File: config.mk
export PLATFORM = ihp-sg13g2
export DESIGN_NAME = controller_sequencer
export DESIGN_NICKNAME = d
export VERILOG_FILES = /design/src/rtl/controller_sequencer.sv
export SDC_FILE = /design/constraint.sdc
export NUM_CORES = 1
export LEC_CHECK = 0
export ABC_AREA = 1
export BUFFER_PORTS_ARGS = -buffer_cell sg13g2_buf_2
export CELL_PAD_IN_SITES_DETAIL_PLACEMENT = 0
export CELL_PAD_IN_SITES_GLOBAL_PLACEMENT = 1
export CORE_AREA = 18 18 81 84
export DETAILED_ROUTE_END_ITERATION = 8
export DIE_AREA = 0 0 99 102
export PLACE_DENSITY_LB_ADDON = 0.3
export SLEW_MARGIN = 30
export SYNTH_ARGS = -nofsm -noshare
export SYNTH_HDL_FRONTEND = slang
export SYNTH_SLANG_ARGS = --single-unit
File: constraint.sdc
create_clock -name clk -period 1.05 [get_ports clk]
set_input_delay 0.105 -clock clk [delete_from_list [all_inputs] [get_ports clk]]
set_output_delay 0.105 -clock clk [all_outputs]
set_load 0.005 [all_outputs]
File: src/rtl/controller_sequencer.sv
// ============================================================================
//  Module      : controller_sequencer
//  Description : CPU control unit. One-hot T-state ring counter,
//                fetch/extended-fetch sequencer, opcode decoder and halt
//                latch. Drives every datapath control from the state, the
//                opcode (instruction register bits [7:4]) and the ALU flags.
//  Revision    : 1.0 - initial release
// ============================================================================
`default_nettype none

module controller_sequencer (
  input  logic       clk,
  input  logic       clear_n,
  input  logic [7:0] controller_sequencer_input,
  input  logic       zero_flag,
  input  logic       carry_flag,
  output logic       count_pc,
  output logic       clear_pc,
  output logic       enable_pc,
  output logic       load_pc,
  output logic       load_accum,
  output logic       enable_accum,
  output logic       load_mar,
  output logic       ce_ram,
  output logic       we_ram,
  output logic       sub_mode,
  output logic       enable_alu,
  output logic       load_mdr_reg,
  output logic       enable_mdr_reg,
  output logic       load_b_reg,
  output logic       enable_b_reg,
  output logic       load_c_reg,
  output logic       enable_c_reg,
  output logic       load_temp_reg,
  output logic       load_output_reg,
  output logic       load_inst_reg,
  output logic       enable_inst_reg,
  output logic       clear_inst_reg,
  output logic [9:0] t_state,
  output logic       extended_fetch,
  output logic       halted
);

  typedef enum logic [3:0] {
    ST_INIT = 4'd0,
    ST_T0   = 4'd1,
    ST_T1   = 4'd2,
    ST_T2   = 4'd3,
    ST_T3   = 4'd4,
    ST_T4   = 4'd5,
    ST_T5   = 4'd6,
    ST_T6   = 4'd7,
    ST_T7   = 4'd8,
    ST_T8   = 4'd9,
    ST_T9   = 4'd10,
    ST_HALT = 4'd11
  } state_e;

  localparam logic [3:0] OP_LDA = 4'h1;
  localparam logic [3:0] OP_ADD = 4'h2;
  localparam logic [3:0] OP_SUB = 4'h3;
  localparam logic [3:0] OP_STA = 4'h4;
  localparam logic [3:0] OP_MVB = 4'h5;
  localparam logic [3:0] OP_MVC = 4'h6;
  localparam logic [3:0] OP_JMP = 4'h7;
  localparam logic [3:0] OP_JZ  = 4'h8;
  localparam logic [3:0] OP_JC  = 4'h9;
  localparam logic [3:0] OP_OUT = 4'hE;
  localparam logic [3:0] OP_HLT = 4'hF;

  state_e     state_q;
  state_e     state_d;
  logic [3:0] opcode;
  logic       is_two_byte;   // instruction carries an operand/address byte
  logic       is_mem_ref;    // operand byte is a RAM address (LDA/ADD/SUB/STA)
  logic       is_jump;
  logic       jump_taken;
  logic       unused_low_nibble;

  assign opcode            = controller_sequencer_input[7:4];
  assign unused_low_nibble = ^controller_sequencer_input[3:0];

  assign is_mem_ref  = (opcode >= OP_LDA) && (opcode <= OP_STA);
  assign is_jump     = (opcode == OP_JMP) || (opcode == OP_JZ) || (opcode == OP_JC);
  assign is_two_byte = is_mem_ref || is_jump;

  // Flags are only meaningful in T5; a not-taken jump still skips the operand byte.
  assign jump_taken = (opcode == OP_JMP) ||
                      ((opcode == OP_JZ) && zero_flag) ||
                      ((opcode == OP_JC) && carry_flag);

  // Next-state sequencing: fetch, optional extended fetch, execute, back to T0.
  always_comb begin
    state_d = state_q;
    case (state_q)
      ST_INIT: state_d = ST_T0;
      ST_T0:   state_d = ST_T1;
      ST_T1:   state_d = ST_T2;
      ST_T2:   state_d = ST_T3;
      ST_T3: begin
        if (opcode == OP_HLT)  state_d = ST_HALT;
        else if (is_two_byte)  state_d = ST_T4;
        else                   state_d = ST_T0;
      end
      ST_T4:   state_d = ST_T5;
      ST_T5:   state_d = is_jump ? ST_T0 : ST_T6;
      ST_T6:   state_d = ((opcode == OP_ADD) || (opcode == OP_SUB)) ? ST_T7 : ST_T0;
      ST_T7:   state_d = ST_T0;
      ST_HALT: state_d = ST_HALT;
      // T8/T9 are unused; any corrupted encoding recovers through T0.
      default: state_d = ST_T0;
    endcase
  end

  // State register; clear_n forces INIT immediately, including from HALT.
  always_ff @(posedge clk or negedge clear_n) begin
    if (!clear_n) state_q <= ST_INIT;
    else          state_q <= state_d;
  end

  // One-hot T-state view of the sequencer; HALT shows T3 held.
  always_comb begin
    t_state = 10'd0;
    case (state_q)
      ST_T0:   t_state = 10'b00_0000_0001;
      ST_T1:   t_state = 10'b00_0000_0010;
      ST_T2:   t_state = 10'b00_0000_0100;
      ST_T3:   t_state = 10'b00_0000_1000;
      ST_T4:   t_state = 10'b00_0001_0000;
      ST_T5:   t_state = 10'b00_0010_0000;
      ST_T6:   t_state = 10'b00_0100_0000;
      ST_T7:   t_state = 10'b00_1000_0000;
      ST_T8:   t_state = 10'b01_0000_0000;
      ST_T9:   t_state = 10'b10_0000_0000;
      ST_HALT: t_state = 10'b00_0000_1000;
      default: t_state = 10'd0;
    endcase
  end

  assign halted         = (state_q == ST_HALT);
  assign extended_fetch = is_two_byte &&
                          ((state_q == ST_T3) || (state_q == ST_T4) || (state_q == ST_T5));

  // These register paths are never used by this instruction set.
  assign load_mdr_reg    = 1'b0;
  assign enable_mdr_reg  = 1'b0;
  assign enable_b_reg    = 1'b0;
  assign enable_c_reg    = 1'b0;
  assign enable_inst_reg = 1'b0;

  // Control decode per state and opcode; anything not driven stays 0.
  always_comb begin
    count_pc        = 1'b0;
    clear_pc        = 1'b0;
    enable_pc       = 1'b0;
    load_pc         = 1'b0;
    load_accum      = 1'b0;
    enable_accum    = 1'b0;
    load_mar        = 1'b0;
    ce_ram          = 1'b0;
    we_ram          = 1'b0;
    sub_mode        = 1'b0;
    enable_alu      = 1'b0;
    load_b_reg      = 1'b0;
    load_c_reg      = 1'b0;
    load_temp_reg   = 1'b0;
    load_output_reg = 1'b0;
    load_inst_reg   = 1'b0;
    clear_inst_reg  = 1'b0;
    case (state_q)
      ST_INIT: begin
        clear_pc       = 1'b1;
        clear_inst_reg = 1'b1;
      end
      ST_T0: begin
        enable_pc = 1'b1;
        load_mar  = 1'b1;
      end
      ST_T1: count_pc = 1'b1;
      ST_T2: begin
        ce_ram        = 1'b1;
        load_inst_reg = 1'b1;
      end
      ST_T3: begin
        if (is_two_byte) begin
          enable_pc = 1'b1;
          load_mar  = 1'b1;
        end else begin
          case (opcode)
            OP_MVB: begin enable_accum = 1'b1; load_b_reg      = 1'b1; end
            OP_MVC: begin enable_accum = 1'b1; load_c_reg      = 1'b1; end
            OP_OUT: begin enable_accum = 1'b1; load_output_reg = 1'b1; end
            default: ;
          endcase
        end
      end
      ST_T4: count_pc = is_two_byte;
      ST_T5: begin
        // Operand byte goes onto the bus: into MAR for memory ops, PC for taken jumps.
        ce_ram   = is_two_byte;
        load_mar = is_mem_ref;
        load_pc  = is_jump && jump_taken;
      end
      ST_T6: begin
        case (opcode)
          OP_LDA:         begin ce_ram = 1'b1; load_accum    = 1'b1; end
          OP_ADD, OP_SUB: begin ce_ram = 1'b1; load_temp_reg = 1'b1; end
          OP_STA:         begin enable_accum = 1'b1; we_ram  = 1'b1; end
          default: ;
        endcase
      end
      ST_T7: begin
        if ((opcode == OP_ADD) || (opcode == OP_SUB)) begin
          enable_alu = 1'b1;
          load_accum = 1'b1;
          sub_mode   = (opcode == OP_SUB);
        end
      end
      default: ;
    endcase
  end

endmodule

`default_nettype wire

* Word level (Yosys, flattened, before mapping) *
Memory sizes are Yosys's and may differ from the RTL's.
Index checks and enable logic that the tools add are counted.

operators by class
  reduce and logical (&&, ||, !) cells = 17
  divide/modulo/power cells = 0
  magnitude comparators = 2
  bitwise logic cells = 0
  shift-type cells = 0
  multiplexer cells = 36
  multiply operators = 0
  equality and inequality tests = 20
  $add $sub $neg = 0

operators by type and width
  kind                                                                count
  == test 4 x 3 -> 1 bit (second input constant)                      8
  case mux 4 bit (8 select lines)                                     1
  2-to-1 mux 1 bit                                                    25
  == test 4 bit (second input constant)                               6
  == test 4 x 2 -> 1 bit (second input constant)                      4
  == test 4 x 1 -> 1 bit (second input constant)                      2
  logical OR 1 bit                                                    8
  2-to-1 mux 4 bit                                                    2
  case mux 1 bit (2 select lines)                                     4
  2-to-1 mux 3 bit                                                    2
  case mux 1 bit (3 select lines)                                     2
  OR reduction 3 bit                                                  2
  logical AND 1 bit                                                   5
  greater-or-equal comparator 4 x 1 -> 1 bit (second input constant)  1
  less-or-equal comparator 4 x 3 -> 1 bit (second input constant)     1
  logical NOT 4 bit                                                   1
  OR reduction 2 bit                                                  1

word-level totals
  bits in registers = 4
  bits in writable memories = 0
  logic and storage cells = 77
  output and inout port bits = 34
  latch bits = 0
  memory bits (read-only) = 160
  bits of input ports = 12
  memories = 1

memory list
  name              words  bits a word  rd ports  clocked after memory_dff  write ports  RTL line  source
  (name not given)  16     10           1         0                         0            124       case (state_q)

* Logic depth before layout (Yosys ltp) *
Gate-level depths: netlist (run 1).

  depth after elaboration = 7
  depth in mapped cells = 8
  mapped depth without buffers = 8

* Least setup slack after synthesis (run 1) *
No wires, ideal clock.

  kind = reg-to-reg
  from = register state_q[0]
  to = register state_q[3]
  stages on the path, launching flop included = 5
  setup time = 0.120 ns
  data required time = 0.930 ns
  buffers on the path = 0
  period minus slack after synthesis = 0.788 ns
  data arrival time = 0.669 ns
  path slack = 0.262 ns
  path through = dfrbpq_1 nand2_1 nor2_2 and2_1 nand2b_1

on the way
  cells in the longest elaborated chain, start to end = 2
  elaborated cells on any way between the ends = 9
  those cells by class = 8 x eq/ne; 1 x mux

RTL lines
  item                                         RTL line  source
  start: declaration                           71        state_e state_q;
  start signal: assignment                     118       else state_q <= state_d;
  == test 4 bit, or another cell as far along  95        case (state_q)
  case mux 4 bit (8 select lines) (*)          95
  net state_d[3]                               72        state_e state_d;

The timed path passes the listed nets; every way through them passes the cells marked *.

* Worst setup path after layout (run 1) *
  from = register state_q[3]
  to = output load_mar

on the way
  cells in the longest elaborated chain, start to end = 2
  elaborated cells on any way between the ends = 4
  those cells by class = 3 x eq/ne; 1 x mux

RTL lines
  item                                                                     RTL line  source
  == test 4 x 3 -> 1 bit / == test 4 x 1 -> 1 bit (equally long branches)  170       case (state_q)
  case mux 1 bit (3 select lines) (*)                                      170
  end: declaration                                                         23        output logic load_mar,

Every way passes the cells marked *; elsewhere a longest branch is shown, timed or not.

==> results of run 1 <==
## area by class of cell
class / instances / area [um^2] / share of cell area [%]
Inverter: 17 / 105.2 / 7.187
Clock buffer: 3 / 27.22 / 1.859
Tie cell: 5 / 36.29 / 2.478
Timing Repair Buffer: 46 / 410.1 / 28.00
Sequential cell: 4 / 203.2 / 13.88
Multi-Input combinational cell: 76 / 682.2 / 46.59
## metrics by stage
step	TNS (ns)	total power, mW	hold WS, ns	setup WS (ns)	util [%]
floorplan	0	0.6773	0.2020	0.2615	-
detailed placement	0	0.9493	0.3073	0.09955	33.57
global placement	0	0.9421	0.3017	0.1088	33.57
global route	-0.07260	1.208	0.1685	-0.01905	36.52
CTS	0	1.064	0.1704	0.003396	35.02
finish	0	1.102	0.1693	0.05001	36.52
## where the power goes
part           internal, mW  switching (mW)
clock                0.0557          0.0369
sequential            0.302          0.0613
combinational         0.322           0.324
## layer usage
metal   up-vias  track usage (%)
Metal2      308            10.39
Metal4        0                0
Metal3        2            6.057
Metal5        -                0
Metal1      404                -
## layout by cell type (no fill, tap or decap), types with 5 or more instances in the layout
cell type | synthesis | layout
buf_2 | 0 | 41
nand2_1 | 16 | 15
nor2_1 | 18 | 15
inv_1 | 12 | 12
nor2_2 | 6 | 9
buf_1 | 7 | 7
nand2_2 | 5 | 6
nor3_1 | 5 | 5
tielo | 1 | 5
## repair_timing
action / 4_1_cts / 5_1_grt
setup buffers: 3 / 5
pin swaps: 2 / 4
gates resized for setup: 4 / 6
endpoints found under the setup margin: 3 / 13
## kinds of logic (layout without fill, tap and decap cells)
group           count (synthesis)  count (layout)  share of synthesized area (%)
compound gates                  7               7                          6.184
other cells                     1               5                         0.7067
buf+inv                        24              66                          15.19
flops                           4               4                          19.08
simple gates                   69              69                          58.83
## worst max-delay path: stages, from the launching register on
cell	delay, ns
dfrbpq_2	0.20
inv_4	0.03
nand2_2	0.07
nor3_2	0.15
buf_2	0.12
nand2_2	0.07
nand3_1	0.05
buf_2	0.08
## synth_stat cells (all sizes together)
| cell type | n | area [um^2] |
|---|---|---|
| or2 | 1 | 10.89 |
| nand2b | 4 | 36.29 |
| nand2 | 21 | 170.6 |
| and2 | 3 | 27.22 |
| tielo | 1 | 7.258 |
| nor2 | 24 | 196.0 |
| dfrbpq | 4 | 196.0 |
| nor3 | 7 | 78.02 |
| nand3b | 1 | 12.70 |
| buf | 7 | 50.80 |
| o21ai | 4 | 36.29 |
| a21oi | 3 | 27.22 |
| nor2b | 4 | 36.29 |
| inv | 17 | 105.2 |
| nand3 | 4 | 36.29 |
## how the worst min path moves through the flow
stage                        from                    to  slack [ns]  depth (start not counted)
final                     clear_n  state_q[3]$_DFF_PN0_        0.17                          1
after global routing      clear_n  state_q[3]$_DFF_PN0_        0.17                          1
after CTS                 clear_n  state_q[3]$_DFF_PN0_        0.17                          1
after detailed placement  clear_n  state_q[0]$_DFF_PN0_        0.31                          1
after global placement    clear_n  state_q[0]$_DFF_PN0_        0.30                          1
after floorplan           clear_n  state_q[0]$_DFF_PN0_        0.20                          0
==> flow_summary.ini, run 1 <==
[grt]
grt_overflow = 0
grt_max_degree = 8
grt_use_total_pct = 4.005
grt_pass1_wl_mm = 4.514
antenna_found_initial = 0
grt_pass1_vias = 719

[die]
design.core.area_mm2 = 0.004010
ios = 46
die-width_um = 99
fp.dieArea_mm2 = 0.01010
rows = 17
start_util_pct = 25.61
die_y_um = 102
tap_cells = 0

[synth]
ys_types = 20
synth-seq-cells = 4
yosys_warnings = 1
ys_seq_area_share_pct = 19.08
avgSynthCellArea_um2 = 9.780
netlist_area_mm2 = 0.001027
netlist_instances = 105

[timing]
fmax_mhz = 1000
finalCritPeriodShare_pct = 95.24
worstMarginPinSlew_ns = 0.1806
drv_fanout = 0
min_period_ns = 1.000
setup_viol = 0
rsz0062_at_grt = true
maxSlewViolCount = 0
skew_ns = 0.001499
slew_headroom_pct = 92.80
hold_viol = 0

[layout]
final_area_mm2 = 0.001464
n_antenna_cell = 0
fin_nets = 165
drive_gt1_share_pct = 45.70
largest-register = state_q
fin_cells = 151
syn2layout_area_growth_pct = 42.58
largestRegisters = state_q: 4 flops
largest_register_ffs = 4
fill_cells = 307

[setup_path]
r2r_setup_slack_ns = 0.16
critPathLaunch = state_q[3]$_DFF_PN0_
cp-start-kind = register
crit_path_end = load_mar
regToRegEndpoint = state_q[1]$_DFF_PN0_
crit_type = reg -> out
crit_path_end_kind = output pin
r2r_cells = 7
crit_path_max_fanout = 4
worstPathRequired_ns = 0.94
arrival_ns = 0.89
r2r-start = state_q[3]$_DFF_PN0_

[clock_network]
clockRootBuffer = buf_2
tritoncts = done
clkSinkCount = 4
clkTransAtPathRegs_ns = 0.03
clock_latency_ns = 0.13
htreeDepth = 1
cts_hold_buf = 0
clk_path_buf_depth = 2
cts_made_buffers = 3

[route]
post_drt_wl_per_cell_um = 19.52
wl_mm = 2.948
wl_metal2_mm = 1.637
metal3_length_mm = 1.306
firstDrtPassIters = 4
via_per_inst = 4.728
vias = 714
drc = 0
drt_iter0_drc = 32
ant_nets = 0
dr_wl_metal4_um = 4
top_layer = Metal4

[power_and_ir_drop]
p_leak_nw = 160.2
peakVddDrop_v = 0.004569
power_density_mw_per_mm2 = 752.8

[placement]
place.gp.congestion = 0.4824
dpl_cell_area_mm2 = 0.001346
dp_cells = 140
hpwl_mm = 2.597
port-buffer-count = 36

[worst_hold_path]
hp-class = in -> async

[status]
status = completed

[run]
drv_cap = 0
No activity file was read; power rests on OpenSTA's default activity.
==> run 2, diff against run 1 <==
--- a/config.mk
+++ b/config.mk
@@ -7,8 +7,6 @@
 export LEC_CHECK = 0
 export ABC_AREA = 1
 export BUFFER_PORTS_ARGS = -buffer_cell sg13g2_buf_2
-export CELL_PAD_IN_SITES_DETAIL_PLACEMENT = 0
-export CELL_PAD_IN_SITES_GLOBAL_PLACEMENT = 1
 export CORE_AREA = 18 18 81 84
 export DETAILED_ROUTE_END_ITERATION = 8
 export DIE_AREA = 0 0 99 102
==> flow_summary.ini, run 2 (same netlist as run 1, synthesis figures left out) <==
[status]
status = completed

[die]
start_util_pct = 25.61
tap_cells = 0
ios = 46
die-width_um = 99
fp.dieArea_mm2 = 0.01010
die_y_um = 102
rows = 17
design.core.area_mm2 = 0.004010

[power_and_ir_drop]
finalPower_mw = 1.141
power_frac_comb_pct = 60.1
power_density_mw_per_mm2 = 781.5
p_switching_mw = 0.4438
p_int_mw = 0.6975
swShare_pct = 38.88
p_leak_nw = 160.7
peakVddDrop_v = 0.005645
clkPwrFrac_pct = 8.0
pwr-share-seq_pct = 31.9

[placement]
port-buffer-count = 36
dp_cells = 140
dpl_cell_area_mm2 = 0.001346
place.gp.congestion = 0.4973
dpl_worst_slack_ns = 0.08175
hpwl_mm = 2.606

[setup_path]
arrival_ns = 0.91
crit_path_end_kind = output pin
slowest_stage = dfrbpq_2
crit_type = reg -> out
crit_path_max_fanout = 7
cp_cell_sequence = nand2_2 -> nor2_2 -> and2_1 -> nand3b_1 -> buf_2
worstPathRequired_ns = 0.94
cp-start-kind = register
critical_path.max_stage_delay_ns = 0.23

[clock_network]
clockRootBuffer = buf_2
htreeDepth = 1
cts_made_buffers = 3
clkTransAtPathRegs_ns = 0.03
cts_hold_buf = 0
clk_path_buf_depth = 2
tritoncts = done
clock_latency_ns = 0.13
clkSinkCount = 4

[timing]
worstMarginPinSlew_ns = 0.1454
slew_headroom_pct = 94.20
finalCritPeriodShare_pct = 96.30
rsz0062_at_grt = true
fin_ws_ns = 0.03888
setup_viol = 0
maxSlewViolCount = 0
min_period_ns = 1.011
fmax_mhz = 989.0
hold_viol = 0
skew_ns = 0.0009952
drv_fanout = 0
holdWs_ns = 0.1740

[grt]
grt_max_degree = 8
grt_pass1_vias = 745
antenna_found_initial = 0
grt_pass1_wl_mm = 4.780
grt_use_total_pct = 4.307
grt_overflow = 0

[layout]
drive_gt1_share_pct = 44.67
n_antenna_cell = 0
largest-register = state_q
final_cell_mix = buf_2 (40), nor2_1 (17), nand2_1 (15)
final_common_cell = buf_2
final_area_mm2 = 0.001461
syn2layout_area_growth_pct = 42.23
largestRegisters = state_q: 4 flops
fin_cells = 150
fill_cells = 304
fin_nets = 164
largest_register_ffs = 4

[route]
drt_iter0_drc = 71
vias = 706
ant_nets = 0
post_drt_wl_per_cell_um = 20.89
drc = 0
firstDrtPassIters = 4
wl_mm = 3.133
via_per_inst = 4.707

[run]
drv_cap = 0

[worst_hold_path]
hp-class = in -> async
-- run 2: repair_timing --
item                                    4_1_cts  5_1_grt
gates resized for setup                       4        5
cloned                                        0        0
endpoints found under the setup margin        6       12
pin swaps                                     2        2
setup buffers                                 3        4
-- run 2: worst max-delay path: cells and delay by family (launching register included) --
| kind | cells | cell delay [ns] |
|---|---|---|
| buf+inv | 1 | 0.09 |
| flops | 1 | 0.23 |
| simple gates | 4 | 0.46 |
-- run 2: final timing paths --
path	slack, ns	cells after the start	startpoint	to
worst max-delay path	0.04	5	state_q[1]$_DFF_PN0_	enable_accum
worst min-delay path	0.17	1	clear_n	state_q[0]$_DFF_PN0_
worst max register to register	0.17	8	state_q[3]$_DFF_PN0_	state_q[2]$_DFF_PN0_
worst min register to register	0.35	2	state_q[2]$_DFF_PN0_	state_q[0]$_DFF_PN0_
max in group asynchronous	0.85	1	clear_n	state_q[2]$_DFF_PN0_
min in group clk	0.35	2	state_q[2]$_DFF_PN0_	state_q[0]$_DFF_PN0_
-- run 2: power by group through the flow --
stage	combinational (mW)	sequential (mW)	clock (mW)
final	0.686	0.364	0.0917
after CTS	0.626	0.354	0.0933
after global routing	0.756	0.372	0.106
after floorplan	0.335	0.342	0
after detailed placement	0.610	0.344	0
after global placement	0.603	0.341	0
-- run 2: metal layers --
metal   track usage [%]  vias up  routed length [um]
Metal5                0        -                   0
Metal4                0        0                  33
Metal3            6.615        8                1332
Metal2            11.05      298                1766
Metal1                -      400                   -
-- run 2: cell type report --
cell class	count	area [um^2]	share of cell area, %
Timing Repair Buffer	45	410.1	28.07
Clock buffer	3	27.22	1.863
Tie cell	5	36.29	2.484
Multi-Input combinational cell	76	678.6	46.46
Sequential cell	4	203.2	13.91
Inverter	17	105.2	7.205
-- run 2: per-stage QoR --
| stage | TNS [ns] | utilization (%) |
|---|---|---|
| floorplan | 0 | - |
| global placement | 0 | 33.57 |
| detailed placement | 0 | 33.57 |
| CTS | 0 | 35.07 |
| global route | -0.1557 | 36.43 |
| finish | 0 | 36.43 |
==> run 3, diff against run 2 <==
--- a/config.mk
+++ b/config.mk
@@ -10,6 +10,7 @@
 export CORE_AREA = 18 18 81 84
 export DETAILED_ROUTE_END_ITERATION = 8
 export DIE_AREA = 0 0 99 102
+export GPL_TIMING_DRIVEN = 0
 export PLACE_DENSITY_LB_ADDON = 0.3
 export SLEW_MARGIN = 30
 export SYNTH_ARGS = -nofsm -noshare
==> constraint.sdc (replaced) <==
create_clock -name clk -period 1.04 [get_ports clk]
set_input_delay 0.104 -clock clk [delete_from_list [all_inputs] [get_ports clk]]
set_output_delay 0.104 -clock clk [all_outputs]
set_load 0.005 [all_outputs]
==> flow_summary.ini, run 3 (same netlist as run 1, synthesis figures left out) <==
[setup_path]
crit_path_max_fanout = 7
arrival_ns = 0.90
regToRegEndpoint = state_q[1]$_DFF_PN0_
r2r_cells = 8
cp-start-kind = register
crit_cells = 5
cp_top_family = simple AND/OR/NAND/NOR gates
slowest_stage = dfrbpq_2
critPathLaunch = state_q[1]$_DFF_PN0_
cp_cell_sequence = nand2_2 -> nor2_2 -> and2_1 -> nand3b_1 -> buf_2
crit_type = reg -> out
r2r_setup_slack_ns = 0.15
worstPathRequired_ns = 0.94
path_buf_inv = 1
crit_path_end_kind = output pin
critical_path.max_stage_delay_ns = 0.24
r2r-start = state_q[3]$_DFF_PN0_

[route]
drc = 0
wl_mm = 2.996
via_per_inst = 4.529
wl_metal2_mm = 1.712
ant_nets = 0
vias = 702
post_drt_wl_per_cell_um = 19.33
firstDrtPassIters = 4
dr_wl_metal4_um = 0
drt_iter0_drc = 16
metal3_length_mm = 1.283

[timing]
slew_headroom_pct = 94.02
fmax_mhz = 995.9
maxSlewViolCount = 0
setup_viol = 0
min_period_ns = 1.004
rsz0062_at_grt = true
worstMarginPinSlew_ns = 0.1498
finalCritPeriodShare_pct = 96.55
skew_ns = 0.0003655
hold_viol = 0
drv_fanout = 0

[clock_network]
clkTransAtPathRegs_ns = 0.03
clock_latency_ns = 0.14
cts_hold_buf = 0
cts_made_buffers = 3
clockRootBuffer = buf_2
htreeDepth = 1
clkSinkCount = 4
clk_path_buf_depth = 2
tritoncts = done

[layout]
largestRegisters = state_q: 4 flops
final_cell_mix = buf_2 (40), nand2_1 (14), nor2_1 (14)
n_antenna_cell = 0
final_area_mm2 = 0.001508
fill_cells = 291
final_common_cell = buf_2
largest-register = state_q
largest_register_ffs = 4
multi_input_area_um2 = 705.8
syn2layout_area_growth_pct = 46.82
fin_nets = 169
seq_area_um2 = 203.2
fin_cells = 155
drive_gt1_share_pct = 46.45

[grt]
grt_max_degree = 8
grt_overflow = 0
grt_pass1_vias = 749
grt_use_total_pct = 4.182
grt_pass1_wl_mm = 4.622
antenna_found_initial = 0

[placement]
place.gp.congestion = 0.4969
port-buffer-count = 36
dpl_cell_area_mm2 = 0.001383
dp_cells = 145
hpwl_mm = 2.560

[die]
tap_cells = 0
fp.dieArea_mm2 = 0.01010
die_y_um = 102
ios = 46
rows = 17
die-width_um = 99
start_util_pct = 25.61
design.core.area_mm2 = 0.004010

[run]
drv_cap = 0

[power_and_ir_drop]
peakVddDrop_v = 0.006384
power_density_mw_per_mm2 = 751.4
p_leak_nw = 160.8

[worst_hold_path]
hp-class = in -> async

[status]
status = completed
[run 3: changes by cell type in the layout (fill, tap and decap cells not counted), sizes merged]
cell  change
buf       +5
[run 3: per-layer routing]
metal / vias up / track usage, % / part of all wire (%)
Metal4: 0 / 0 / 0
Metal5: - / 0 / 0
Metal2: 292 / 10.72 / 57
Metal1: 410 / - / -
Metal3: 0 / 6.429 / 43
[run 3: what timing repair did]
item                       in CTS  in global routing
pin swaps                       1                  4
setup endpoints to repair      10                 15
setup buffers                   3                  4
gates resized for setup         4                  9
[run 3: power breakdown]
part | switching, mW | internal, mW | total, mW
registers | 0.0788 | 0.305 | 0.384
clock network | 0.0385 | 0.0562 | 0.0948
logic | 0.330 | 0.324 | 0.654
[run 3: worst max path at each step]
stage | endpoint | slack (ns)
after floorplan | state_q[3]$_DFF_PN0_ | 0.25
after global placement | enable_accum | 0.08
after detailed placement | enable_accum | 0.07
after CTS | sub_mode | 0.001
after global routing | enable_accum | -0.04
final | enable_accum | 0.04
[run 3: cell type report]
cell class,instances,share of cell area [%]
multi-input combinational,76,46.81
timing repair buffer,43,25.15
sequential,4,13.48
inverter,17,6.980
buffer,7,3.369
tie,5,2.407
clock buffer,3,1.805
[run 3: through the flow]
step	worst slack [ns]	util [%]	setup TNS [ns]	hold slack (ns)	power, mW
final	0.03593	37.60	0	0.1619	1.133
after global placement	0.07704	34.48	0	0.3073	0.9531
after floorplan	0.2515	-	0	0.2010	0.6838
after detailed placement	0.06724	34.48	0	0.3050	0.9631
after global routing	-0.03702	37.60	-0.2306	0.1550	1.239
after CTS	0.001232	36.02	0	0.1635	1.099
